--- config.mk ---
export PLATFORM = ihp-sg13g2
export DESIGN_NAME = dmem_lsu_initiator
export DESIGN_NICKNAME = d
export VERILOG_FILES = /design/src/rtl/dmem_lsu_pkg.sv /design/src/rtl/dmem_lsu_initiator_load_align.sv /design/src/rtl/dmem_lsu_initiator.sv
export SDC_FILE = /design/constraint.sdc
export NUM_CORES = 1
export LEC_CHECK = 0
export BUFFER_PORTS_ARGS = -buffer_cell sg13g2_buf_2
export CORE_MARGIN = 35
export CORE_UTILIZATION = 58
export DETAILED_ROUTE_END_ITERATION = 10
export PLACE_DENSITY = 0.83
export SLEW_MARGIN = 5
export SYNTH_ARGS = -nofsm -noshare
export SYNTH_HDL_FRONTEND = slang
export SYNTH_HIERARCHICAL = 1
export SYNTH_SLANG_ARGS = --single-unit
--- constraint.sdc ---
create_clock -name clk -period 5.4 [get_ports clk]
set_input_delay 0.81 -clock clk [delete_from_list [all_inputs] [get_ports clk]]
set_output_delay 0.81 -clock clk [all_outputs]
set_load 0.05 [all_outputs]
--- src/rtl/dmem_lsu_pkg.sv ---
// Shared types and helpers for the data-memory load/store initiator.
//   size_e   : access size encoding (byte/half/word/dword)
//   state_e  : initiator FSM states
//   SIM_*    : simulation-environment device addresses (passed through untouched)
//   size_base / split_access / beat0_wen / beat1_wen : lane-mask helpers
package dmem_lsu_pkg;

    typedef enum logic [1:0] {
        SZ_B = 2'd0,
        SZ_H = 2'd1,
        SZ_W = 2'd2,
        SZ_D = 2'd3
    } size_e;

    typedef enum logic [1:0] {
        ST_IDLE  = 2'd0,
        ST_BEAT2 = 2'd1,
        ST_RESP  = 2'd2
    } state_e;

    localparam logic [63:0] SIM_PUTCHAR_ADDR = 64'h40;
    localparam logic [63:0] SIM_HALT_ADDR    = 64'h50;
    localparam logic [63:0] SIM_CYCLE_ADDR   = 64'h60;

    // (1 << n) - 1 for n = 1 << size bytes.
    function automatic logic [7:0] size_base(input logic [1:0] size);
        logic [7:0] m;
        case (size)
            2'd0:    m = 8'h01;
            2'd1:    m = 8'h03;
            2'd2:    m = 8'h0F;
            default: m = 8'hFF;
        endcase
        return m;
    endfunction

    // An access crosses into the next 8-byte word when off + n > 8.
    function automatic logic split_access(input logic [1:0] size, input logic [2:0] off);
        return ({1'b0, off} + (4'd1 << size)) > 4'd8;
    endfunction

    function automatic logic [7:0] beat0_wen(input logic [1:0] size, input logic [2:0] off);
        return size_base(size) << off;
    endfunction

    // Shift by 8 (off = 0) yields zero, which is harmless since such an
    // access is never split.
    function automatic logic [7:0] beat1_wen(input logic [1:0] size, input logic [2:0] off);
        return size_base(size) >> (4'd8 - {1'b0, off});
    endfunction

endpackage

--- src/rtl/dmem_lsu_initiator_load_align.sv ---
// Combinational load-data alignment: right-shifts the {high, low} 128-bit
// window by the byte offset, keeps the access size and sign/zero extends.
//   high, low   : upper / lower memory words
//   off         : byte offset of the access within the low word
//   size        : access size (size_e encoding)
//   is_unsigned : 1 = zero-extend, 0 = sign-extend
//   rdata       : extended, right-justified load data
module dmem_lsu_load_align
    import dmem_lsu_pkg::*;
(
    input  logic [63:0] high,
    input  logic [63:0] low,
    input  logic [2:0]  off,
    input  logic [1:0]  size,
    input  logic        is_unsigned,
    output logic [63:0] rdata
);

    logic [63:0] shifted;

    // Only the bottom 64 bits of the shifted window can ever be selected.
    assign shifted = 64'({high, low} >> {off, 3'b000});

    always_comb begin
        rdata = shifted;
        case (size_e'(size))
            SZ_B: rdata = is_unsigned ? {56'd0, shifted[7:0]}
                                      : {{56{shifted[7]}}, shifted[7:0]};
            SZ_H: rdata = is_unsigned ? {48'd0, shifted[15:0]}
                                      : {{48{shifted[15]}}, shifted[15:0]};
            SZ_W: rdata = is_unsigned ? {32'd0, shifted[31:0]}
                                      : {{32{shifted[31]}}, shifted[31:0]};
            default: rdata = shifted;
        endcase
    end

endmodule

--- src/rtl/dmem_lsu_initiator.sv ---
// Load/store initiator between a core request port and a 64-bit byte-enabled
// memory port. Misaligned accesses that cross an 8-byte boundary are split
// into two memory beats; loads are realigned and extended on the response.
//
// Handshake: a request transfers on a posedge where i_req_valid & o_req_ready;
// request fields are only sampled on that edge. Every accepted request yields
// exactly one o_rsp_valid pulse (1 cycle later single-beat, 2 cycles split),
// with o_rsp_rdata = 0 for stores. Memory read data returns the cycle after
// the address edge.
//
// Ports:
//   clk, rst                 : clock, asynchronous active-high reset
//   i_req_* / o_req_ready    : core request channel
//   o_rsp_valid, o_rsp_rdata : completion pulse and load data
//   o_mem_addr/wdata/wen     : memory write/address port (8-byte aligned)
//   i_mem_rdata              : memory read data
//   o_dbg_state              : current FSM state
module dmem_lsu_initiator
    import dmem_lsu_pkg::*;
#(
    parameter int DATA_WIDTH = 64,
    parameter int ADDR_WIDTH = 64
) (
    input  logic                  clk,
    input  logic                  rst,
    input  logic                  i_req_valid,
    output logic                  o_req_ready,
    input  logic                  i_req_we,
    input  logic [1:0]            i_req_size,
    input  logic                  i_req_unsigned,
    input  logic [ADDR_WIDTH-1:0] i_req_addr,
    input  logic [DATA_WIDTH-1:0] i_req_wdata,
    output logic                  o_rsp_valid,
    output logic [DATA_WIDTH-1:0] o_rsp_rdata,
    output logic [ADDR_WIDTH-1:0] o_mem_addr,
    output logic [DATA_WIDTH-1:0] o_mem_wdata,
    output logic [7:0]            o_mem_wen,
    input  logic [DATA_WIDTH-1:0] i_mem_rdata,
    output state_e                o_dbg_state
);

    state_e state_q, state_d;

    logic                  req_ready;
    logic                  accept;
    logic [2:0]            req_off;
    logic [ADDR_WIDTH-1:0] req_addr_aligned;

    // Request captured at accept; drives beat1 and the response.
    logic                  r_we;
    logic                  r_uns;
    logic                  r_split;
    logic [1:0]            r_size;
    logic [2:0]            r_off;
    logic [ADDR_WIDTH-1:0] r_addr;
    logic [63:0]           r_wdata;
    logic [63:0]           low_q;

    logic [63:0]           align_low;
    logic [63:0]           align_out;

    assign req_off          = i_req_addr[2:0];
    assign req_addr_aligned = {i_req_addr[ADDR_WIDTH-1:3], 3'b000};
    assign req_ready        = !rst && (state_q != ST_BEAT2);
    assign accept           = i_req_valid && req_ready;
    assign o_req_ready      = req_ready;
    assign o_dbg_state      = state_q;

    // Split loads take the low half from the beat0 capture; single-beat
    // loads find all their bytes in the current read word.
    assign align_low = r_split ? low_q : i_mem_rdata;

    dmem_lsu_load_align u_align (
        .high        (i_mem_rdata),
        .low         (align_low),
        .off         (r_off),
        .size        (r_size),
        .is_unsigned (r_uns),
        .rdata       (align_out)
    );

    always_comb begin
        state_d     = state_q;
        o_mem_addr  = req_addr_aligned;
        o_mem_wdata = i_req_wdata << {req_off, 3'b000};
        o_mem_wen   = 8'h00;
        o_rsp_valid = 1'b0;
        o_rsp_rdata = '0;

        case (state_q)
            ST_BEAT2: begin
                o_mem_addr  = r_addr + ADDR_WIDTH'(8);
                o_mem_wdata = r_wdata >> {4'd8 - {1'b0, r_off}, 3'b000};
                o_mem_wen   = r_we ? beat1_wen(r_size, r_off) : 8'h00;
                state_d     = ST_RESP;
            end
            default: begin
                // IDLE and RESP: the memory port follows the incoming request.
                if (i_req_valid && i_req_we) begin
                    o_mem_wen = beat0_wen(i_req_size, req_off);
                end
                if (state_q == ST_RESP) begin
                    o_rsp_valid = 1'b1;
                    if (!r_we) begin
                        o_rsp_rdata = align_out;
                    end
                end
                if (accept) begin
                    state_d = split_access(i_req_size, req_off) ? ST_BEAT2 : ST_RESP;
                end else begin
                    state_d = ST_IDLE;
                end
            end
        endcase

        // Reset silences the outputs immediately, independent of the clock.
        if (rst) begin
            o_mem_wen   = 8'h00;
            o_rsp_valid = 1'b0;
            o_rsp_rdata = '0;
        end
    end

    always_ff @(posedge clk or posedge rst) begin
        if (rst) begin
            state_q <= ST_IDLE;
            r_we    <= 1'b0;
            r_uns   <= 1'b0;
            r_split <= 1'b0;
            r_size  <= 2'd0;
            r_off   <= 3'd0;
            r_addr  <= '0;
            r_wdata <= '0;
            low_q   <= '0;
        end else begin
            state_q <= state_d;
            if (accept) begin
                r_we    <= i_req_we;
                r_uns   <= i_req_unsigned;
                r_split <= split_access(i_req_size, req_off);
                r_size  <= i_req_size;
                r_off   <= req_off;
                r_addr  <= req_addr_aligned;
                r_wdata <= i_req_wdata;
            end
            if (state_q == ST_BEAT2) begin
                low_q <= i_mem_rdata;
            end
        end
    end

endmodule

==> metrics.md, run 1 <==
| Metric | Value |
|---|---|
| Setup Skew | slightly above 0.009 ns |
| Final hold violation count | 0 |
| Slowest CP cell | buf_1 |
| Tapcell Cnt | 0 |
| Syn Area/Cell | between 15 and 20 µm² |
| Vias in the first global route | 17,100 |
| Final Instance Area | 36,500 µm² |
| Hold path cells | 1 |
| N_diodes | 0 |
| DR pass1 iterations | 5 |
| Clk sinks | approximately 190 |
| Power density over the cells | approximately 160 nW/µm² |
| FF+latch count, synth | ~190 |
| Failing checks | fanout limit |
| Most common cell after layout, fill and taps aside | mux2_1 |
| Clock latency on the worst-skew pair | 0.38 ns |
| Clock tree root driver cell | buf_8 |
| Register area share after synthesis | 0.291 |
| H-Tree Depth | 5 |
| Area grow syn2layout | 13.5% |
| Final HPWL DP | 75.3 mm |
| Clock transition at the registers of the reported paths | about 0.03 ns |
| Max_cap viols | 0 |
| Antenna violations before repair | 0 |
| Lkg Pwr | 1370 nW |
| Vias | between 15,000 and 20,000 |
| Psw | ~1.7 mW |
| Core Util, Final | 0.673 |
| Worst hold slack | roughly 0.32 ns |
| Slew HR | 0.739 |
| Slew Viols, Final | 0 |
| Unrepaired setup endpoints after global routing | false |
| CP dominant cell by count | buf_1 |
| Post CTS Setup Buffer Count | 0 |
| Ports | between 400 and 500 |
| Cell variety after synth | 33 |
| Net Sw Frac | 0.288 |
| Min Tclk post-route | approximately 3.6 ns |
| Horiz. Die Dim | 306 µm |
| Post-CTS Resized | 0 |
| Critical path peak fanout | 8 |
| R2r worst-path depth | 9 |
| Initial Utilization | 0.593 |
| Seq pwr share | 0.426 |
| Wire length per cell | around 37 µm |
| Via density | 7.13 |
| CP arrival | between 2 and 3 ns |
| Final Cycle Share | 0.669 |
| Hold_buf cts | 0 |
| Crit path kind | register to output port |
| F_max | 277 MHz |
| Most frequent cells in the layout | mux2_1, buf_2, buf_1 |
| Routed Antenna Nets | 0 |
| First-pass GRT wire length | approximately 130 mm |
| Largest net degree at the start of global routing | 17 |
| Yosys warning count | 4 |
| Core ar. | roughly 54,000 µm² |
| HP Class | register to register |
| Power Total | between 5 and 6 mW |
| Measured slew at the worst slew-check pin | 0.654 ns |
| Comb power frac | 0.340 |
| CP required | between 4 and 5 ns |
| Gr ovfl total | 0 |
| Clk pwr share | 0.234 |
| Mapped cell area | ~32,000 µm² |
| Worst setup EP type | output port |
| Total CTS buffers | between 40 and 50 |
| Internal power | between 4 and 5 mW |
| VDD IR max | about 0.003 V |
| TritonCTS clock tree | done |
| PortBufs | 399 |
| Mapped Cells | 2,024 |
| Chip height | approximately 300 µm |
| Num rows | around 60 |
| Setup_tns | 0 ns |
| Clk buf depth | 3 |
| Final wirelength | a little over 90 mm |
| Final Setup Violations | 0 |
| Share of cells above drive strength 1 | 0.184 |
| Dpl cell area | about 35,000 µm² |
| Critical Path Start Type | register |
| Gr usage total | 0.120 |
| Nets@finish | ~2,600 |
| Crit path cell chain | buf_1, buf_1, mux2_1, mux2_1, mux4_1, a22oi_1, o21ai_1, buf_1, buf_1, nand2b_1, and2_1, buf_2 |
| Status | finished, violations left |
| GPL Wtd Cong | 0.626 |
| Drc violations | 0 |
| Max-fanout violation count | 1 |
| Die area | approximately 93,000 µm² |
| Crit path largest cell delay | around 0.27 ns |
| Initial DRC count | roughly 1,300 |
[sequential cells by signal, indices dropped and copies added (netlist names)]
signal       count
r_wdata         56
r_off            3
r_uns            1
low_q           64
r_size           2
o_dbg_state      2
r_split          1
r_addr          61
r_we             1
[critical path: cells and delay by family, from the launching register on]
family          cells  cell delay [ns]
flops               1             0.25
simple gates        2             0.19
compound gates      2             0.34
mux                 3             0.65
buf+inv             5             0.98
[area by class of cell]
| class | count | area, µm² |
|---|---|---|
| Timing Repair Buffer | 653 | 5460 |
| Clock buffer | 49 | 1500 |
| Inverter | 40 | 218 |
| Fill cell | 2598 | 17700 |
| Clock inverter | 1 | 5.44 |
| Sequential cell | 191 | 9360 |
| Multi-Input combinational cell | 1499 | 19900 |
| Tie cell | 3 | 21.8 |
[metrics by stage]
step           instances  setup slack (ns)
6_report            2436              1.79
3_3_place_gp        2386              2.01
2_1_floorplan       2026             0.974
4_1_cts             2436              1.78
5_1_grt             2436              1.56
3_5_place_dp        2386              1.97
[kinds of logic (layout without fill, tap and decap cells)]
family,Yosys count,in the layout,share of synthesized area
AO/OA/AOI/OAI,357,357,0.111
multiplexers,533,533,0.335
AND/OR/NAND/NOR,568,568,0.155
buffers and inverters,333,743,0.0893
XOR/XNOR,41,41,0.0185
other,1,3,0.000226
flip-flops,191,191,0.291
[final timing paths]
| check | start | slack (ns) | endpoint |
|---|---|---|---|
| min in group asynchronous | rst | 0.77 | r_addr[58] |
| hold reg to reg | low_q[28] | 0.32 | low_q[28] |
| setup / recovery | r_split | 1.79 | o_rsp_rdata[58] |
| max in group asynchronous | rst | 3.33 | r_wdata[36] |
| hold / removal | low_q[28] | 0.32 | low_q[28] |
| setup reg to reg | o_dbg_state[0] | 3.34 | r_wdata[12] |
[power by group through the flow]
stage          combinational, mW  sequential, mW  clock [mW]
2_1_floorplan               1.58            2.38           0
3_3_place_gp                1.87            2.44           0
3_5_place_dp                1.91            2.46           0
4_1_cts                     1.93            2.44        1.35
5_1_grt                     2.07            2.47        1.41
6_report                    1.96            2.45        1.35
[per-layer routing]
| metal | global-route usage | routed length [µm] |
|---|---|---|
| Metal2 | 0.279 | 42600 |
| Metal5 | 0.00153 | 580 |
| Metal3 | 0.199 | 41200 |
| Metal4 | 0.00894 | 6220 |
[synth_stat cells]
master | number | area (µm²)
buf_8 | 12 | 283
o21ai_1 | 150 | 1360
and4_1 | 8 | 116
nand3b_1 | 1 | 12.7
buf_2 | 77 | 699
nand3_1 | 54 | 490
nor2b_1 | 17 | 154
tielo | 1 | 7.26
inv_1 | 40 | 218
mux2_1 | 477 | 8650
a22oi_1 | 107 | 1160
a21oi_1 | 62 | 562
mux4_1 | 56 | 2130
nand2_1 | 181 | 1310
and3_1 | 11 | 140
or4_1 | 16 | 232
nor4_1 | 18 | 196
xor2_1 | 8 | 116
and2_1 | 110 | 998
xnor2_1 | 33 | 479
nand2b_1 | 46 | 417
nor4_2 | 1 | 21.8
or2_1 | 14 | 127
buf_16 | 2 | 90.7
nor2_1 | 54 | 392
buf_4 | 16 | 232
a21o_1 | 36 | 457
nand4_1 | 16 | 174
or3_1 | 3 | 38.1
nor3_1 | 18 | 163
buf_1 | 186 | 1350
a221oi_1 | 2 | 29.0
dfrbpq_1 | 191 | 9360
No activity file was read; power rests on OpenSTA's default activity.
==> inputs of run 2 (changes only) <==
- clock period: 5.4 -> 3.8 ns (I/O delays scaled with it)
==> metrics.md, run 2 (synthesized netlist as in run 1, its figures left out) <==
| Metric | Value |
|---|---|
| Status | finished, violations left |
| Failing checks | fanout limit |
| Initial DRC count | around 1,400 |
| Num rows | slightly above 60 |
| Vias | approximately 17,000 |
| Max_cap viols | 0 |
| Worst setup EP type | output port |
| Total CTS buffers | 49 |
| Core ar. | approximately 54,000 µm² |
| Via density | between 7 and 8 |
| Initial Utilization | 0.593 |
| Final HPWL DP | between 70 and 80 mm |
| HP Class | register to register |
| Comb power frac | 0.338 |
| Tapcell Cnt | 0 |
| Net Sw Frac | 0.289 |
| Unrepaired setup endpoints after global routing | false |
| Power density over the cells | approximately 220 nW/µm² |
| Number of flip-flops in the largest register | 64 |
| Nets@finish | approximately 2,600 |
| Lkg Pwr | 1370 nW |
| GPL Wtd Cong | about 0.62 |
| Chip height | around 310 µm |
| Gr usage total | 0.123 |
| Critical Path Start Type | register |
| Area grow syn2layout | 13.5% |
| Final hold violation count | 0 |
| Setup_tns | 0 ns |
| Horiz. Die Dim | between 300 and 400 µm |
| Final wirelength | just over 90 mm |
| Gr ovfl total | 0 |
| Post-CTS Resized | 0 |
| Seq pwr share | 0.426 |
| DR pass1 iterations | 7 |
| Clk buf depth | 3 |
| Largest net degree at the start of global routing | 17 |
| Setup ws final | 0.587 ns |
| Post CTS Setup Buffer Count | 0 |
| CP required | about 3.2 ns |
| Largest delay contributor family on the critical path | buffers and inverters |
| PortBufs | 399 |
| Max-fanout violation count | 1 |
| Largest registers | low_q (64), r_addr (61), r_wdata (56) |
| Wire length per cell | about 38 µm |
| Ports | a little over 400 |
| Crit path largest cell delay | about 0.25 ns |
| Internal power | 5.82 mW |
| Slew HR | 0.778 |
| H-Tree Depth | 5 |
| Final Cycle Share | 0.846 |
| First-pass GRT wire length | 133 mm |
| TritonCTS clock tree | done |
| Hold_buf cts | 0 |
| Worst hold slack | around 0.32 ns |
| Final Setup Violations | 0 |
| N_diodes | 0 |
| Most frequent cells in the layout | mux2_1, buf_2, buf_1 |
| Antenna violations before repair | 0 |
| CP arrival | approximately 2.6 ns |
| Clk pwr share | 0.236 |
| CP dominant cell by count | buf_1 |
| Min Tclk post-route | approximately 3.2 ns |
| Most common cell after layout, fill and taps aside | mux2_1 |
| R2r setup slk | about 1.6 ns |
| Crit path kind | register to output port |
| Routed Antenna Nets | 0 |
| Crit path cell chain | buf_1, buf_1, mux2_1, mux2_1, mux4_1, a22oi_1, o21ai_1, buf_1, buf_1, buf_1, nand2b_1, and2_1, buf_2 |
| Clk sinks | around 190 |
| Clock transition at the registers of the reported paths | about 0.030 ns |
| Pre-CTS WS | between 1 and 1.5 ns |
| Drc violations | 0 |
| Critical path peak fanout | 8 |
| Die area | about 93,000 µm² |
| Share of cells above drive strength 1 | 0.185 |
| Measured slew at the worst slew-check pin | 0.558 ns |
| Clock tree root driver cell | buf_8 |
| F_max | a little over 300 MHz |
| Top reg by flops | low_q |
| CP Buf/Inv Count | 6 |
| Setup Skew | approximately 0.016 ns |
| Psw | about 2.4 mW |
| Slowest CP cell | dfrbpq_1 |
| Clock latency on the worst-skew pair | 0.38 ns |
| Vias in the first global route | about 17,000 |
| VDD IR max | around 0.0025 V |
| Slew Viols, Final | 0 |
run 2: changes by cell type in the layout (fill, tap and decap cells not counted):
cell	before	now
inv_1	41	40
buf_2	399	400
inv_2	0	1
buf_1	254	253
run 2: area by class of cell:
cell class                 instances  area, µm²
inverter                          40        220
fill                            2617      17700
clock inverter                     1       5.44
clock buffer                      49       1500
sequential                       191       9360
multi-input combinational       1499      19900
tie                                3       21.8
timing repair buffer             653       5460
run 2: worst paths after layout:
path | cells past startpoint | to | start
setup / recovery | 13 | o_rsp_rdata[45] | r_split
hold / removal | 1 | low_q[56] | low_q[56]
setup reg to reg | 8 | low_q[0] | o_dbg_state[0]
hold reg to reg | 1 | low_q[56] | low_q[56]
max in group asynchronous | 6 | low_q[12] | rst
min in group asynchronous | 2 | r_we | rst
run 2: per-stage QoR:
stage	utilization	total power, mW	std cells	cell area, µm²
final	0.673	8.18	2436	36500
after global routing	0.673	8.47	2436	36500
after CTS	0.673	8.14	2436	36500
after detailed placement	0.646	6.20	2386	35000
after global placement	0.646	6.12	2386	35000
after floorplan	-	5.61	2026	32200
run 2: power groups by stage:
stage               registers, mW  clock network (mW)  logic (mW)
floorplan                    3.37                   0        2.24
CTS                          3.48                1.94        2.72
global placement             3.48                   0        2.64
finish                       3.49                1.93        2.77
detailed placement           3.50                   0        2.70
global route                 3.52                2.01        2.93
run 2: worst register-to-register path, stage by stage, from the launching register on:
cell and delay [ns]:
dfrbpq_1 0.22, nor2b_1 0.27, buf_1 0.26, buf_1 0.22, buf_1 0.19, buf_1 0.24
buf_1 0.25, buf_1 0.26, mux2_1 0.21
run 2: routing by layer:
| metal | wire (µm) | track usage | vias to the layer above | share of wire |
|---|---|---|---|---|
| Metal3 | 41500 | 0.200 | 1057 | 0.45 |
| Metal4 | 6550 | 0.00494 | 66 | 0.071 |
| Metal2 | 43200 | 0.292 | 8136 | 0.47 |
| Metal5 | 708 | 0.00197 | - | 0.0077 |
| Metal1 | - | - | 8190 | - |
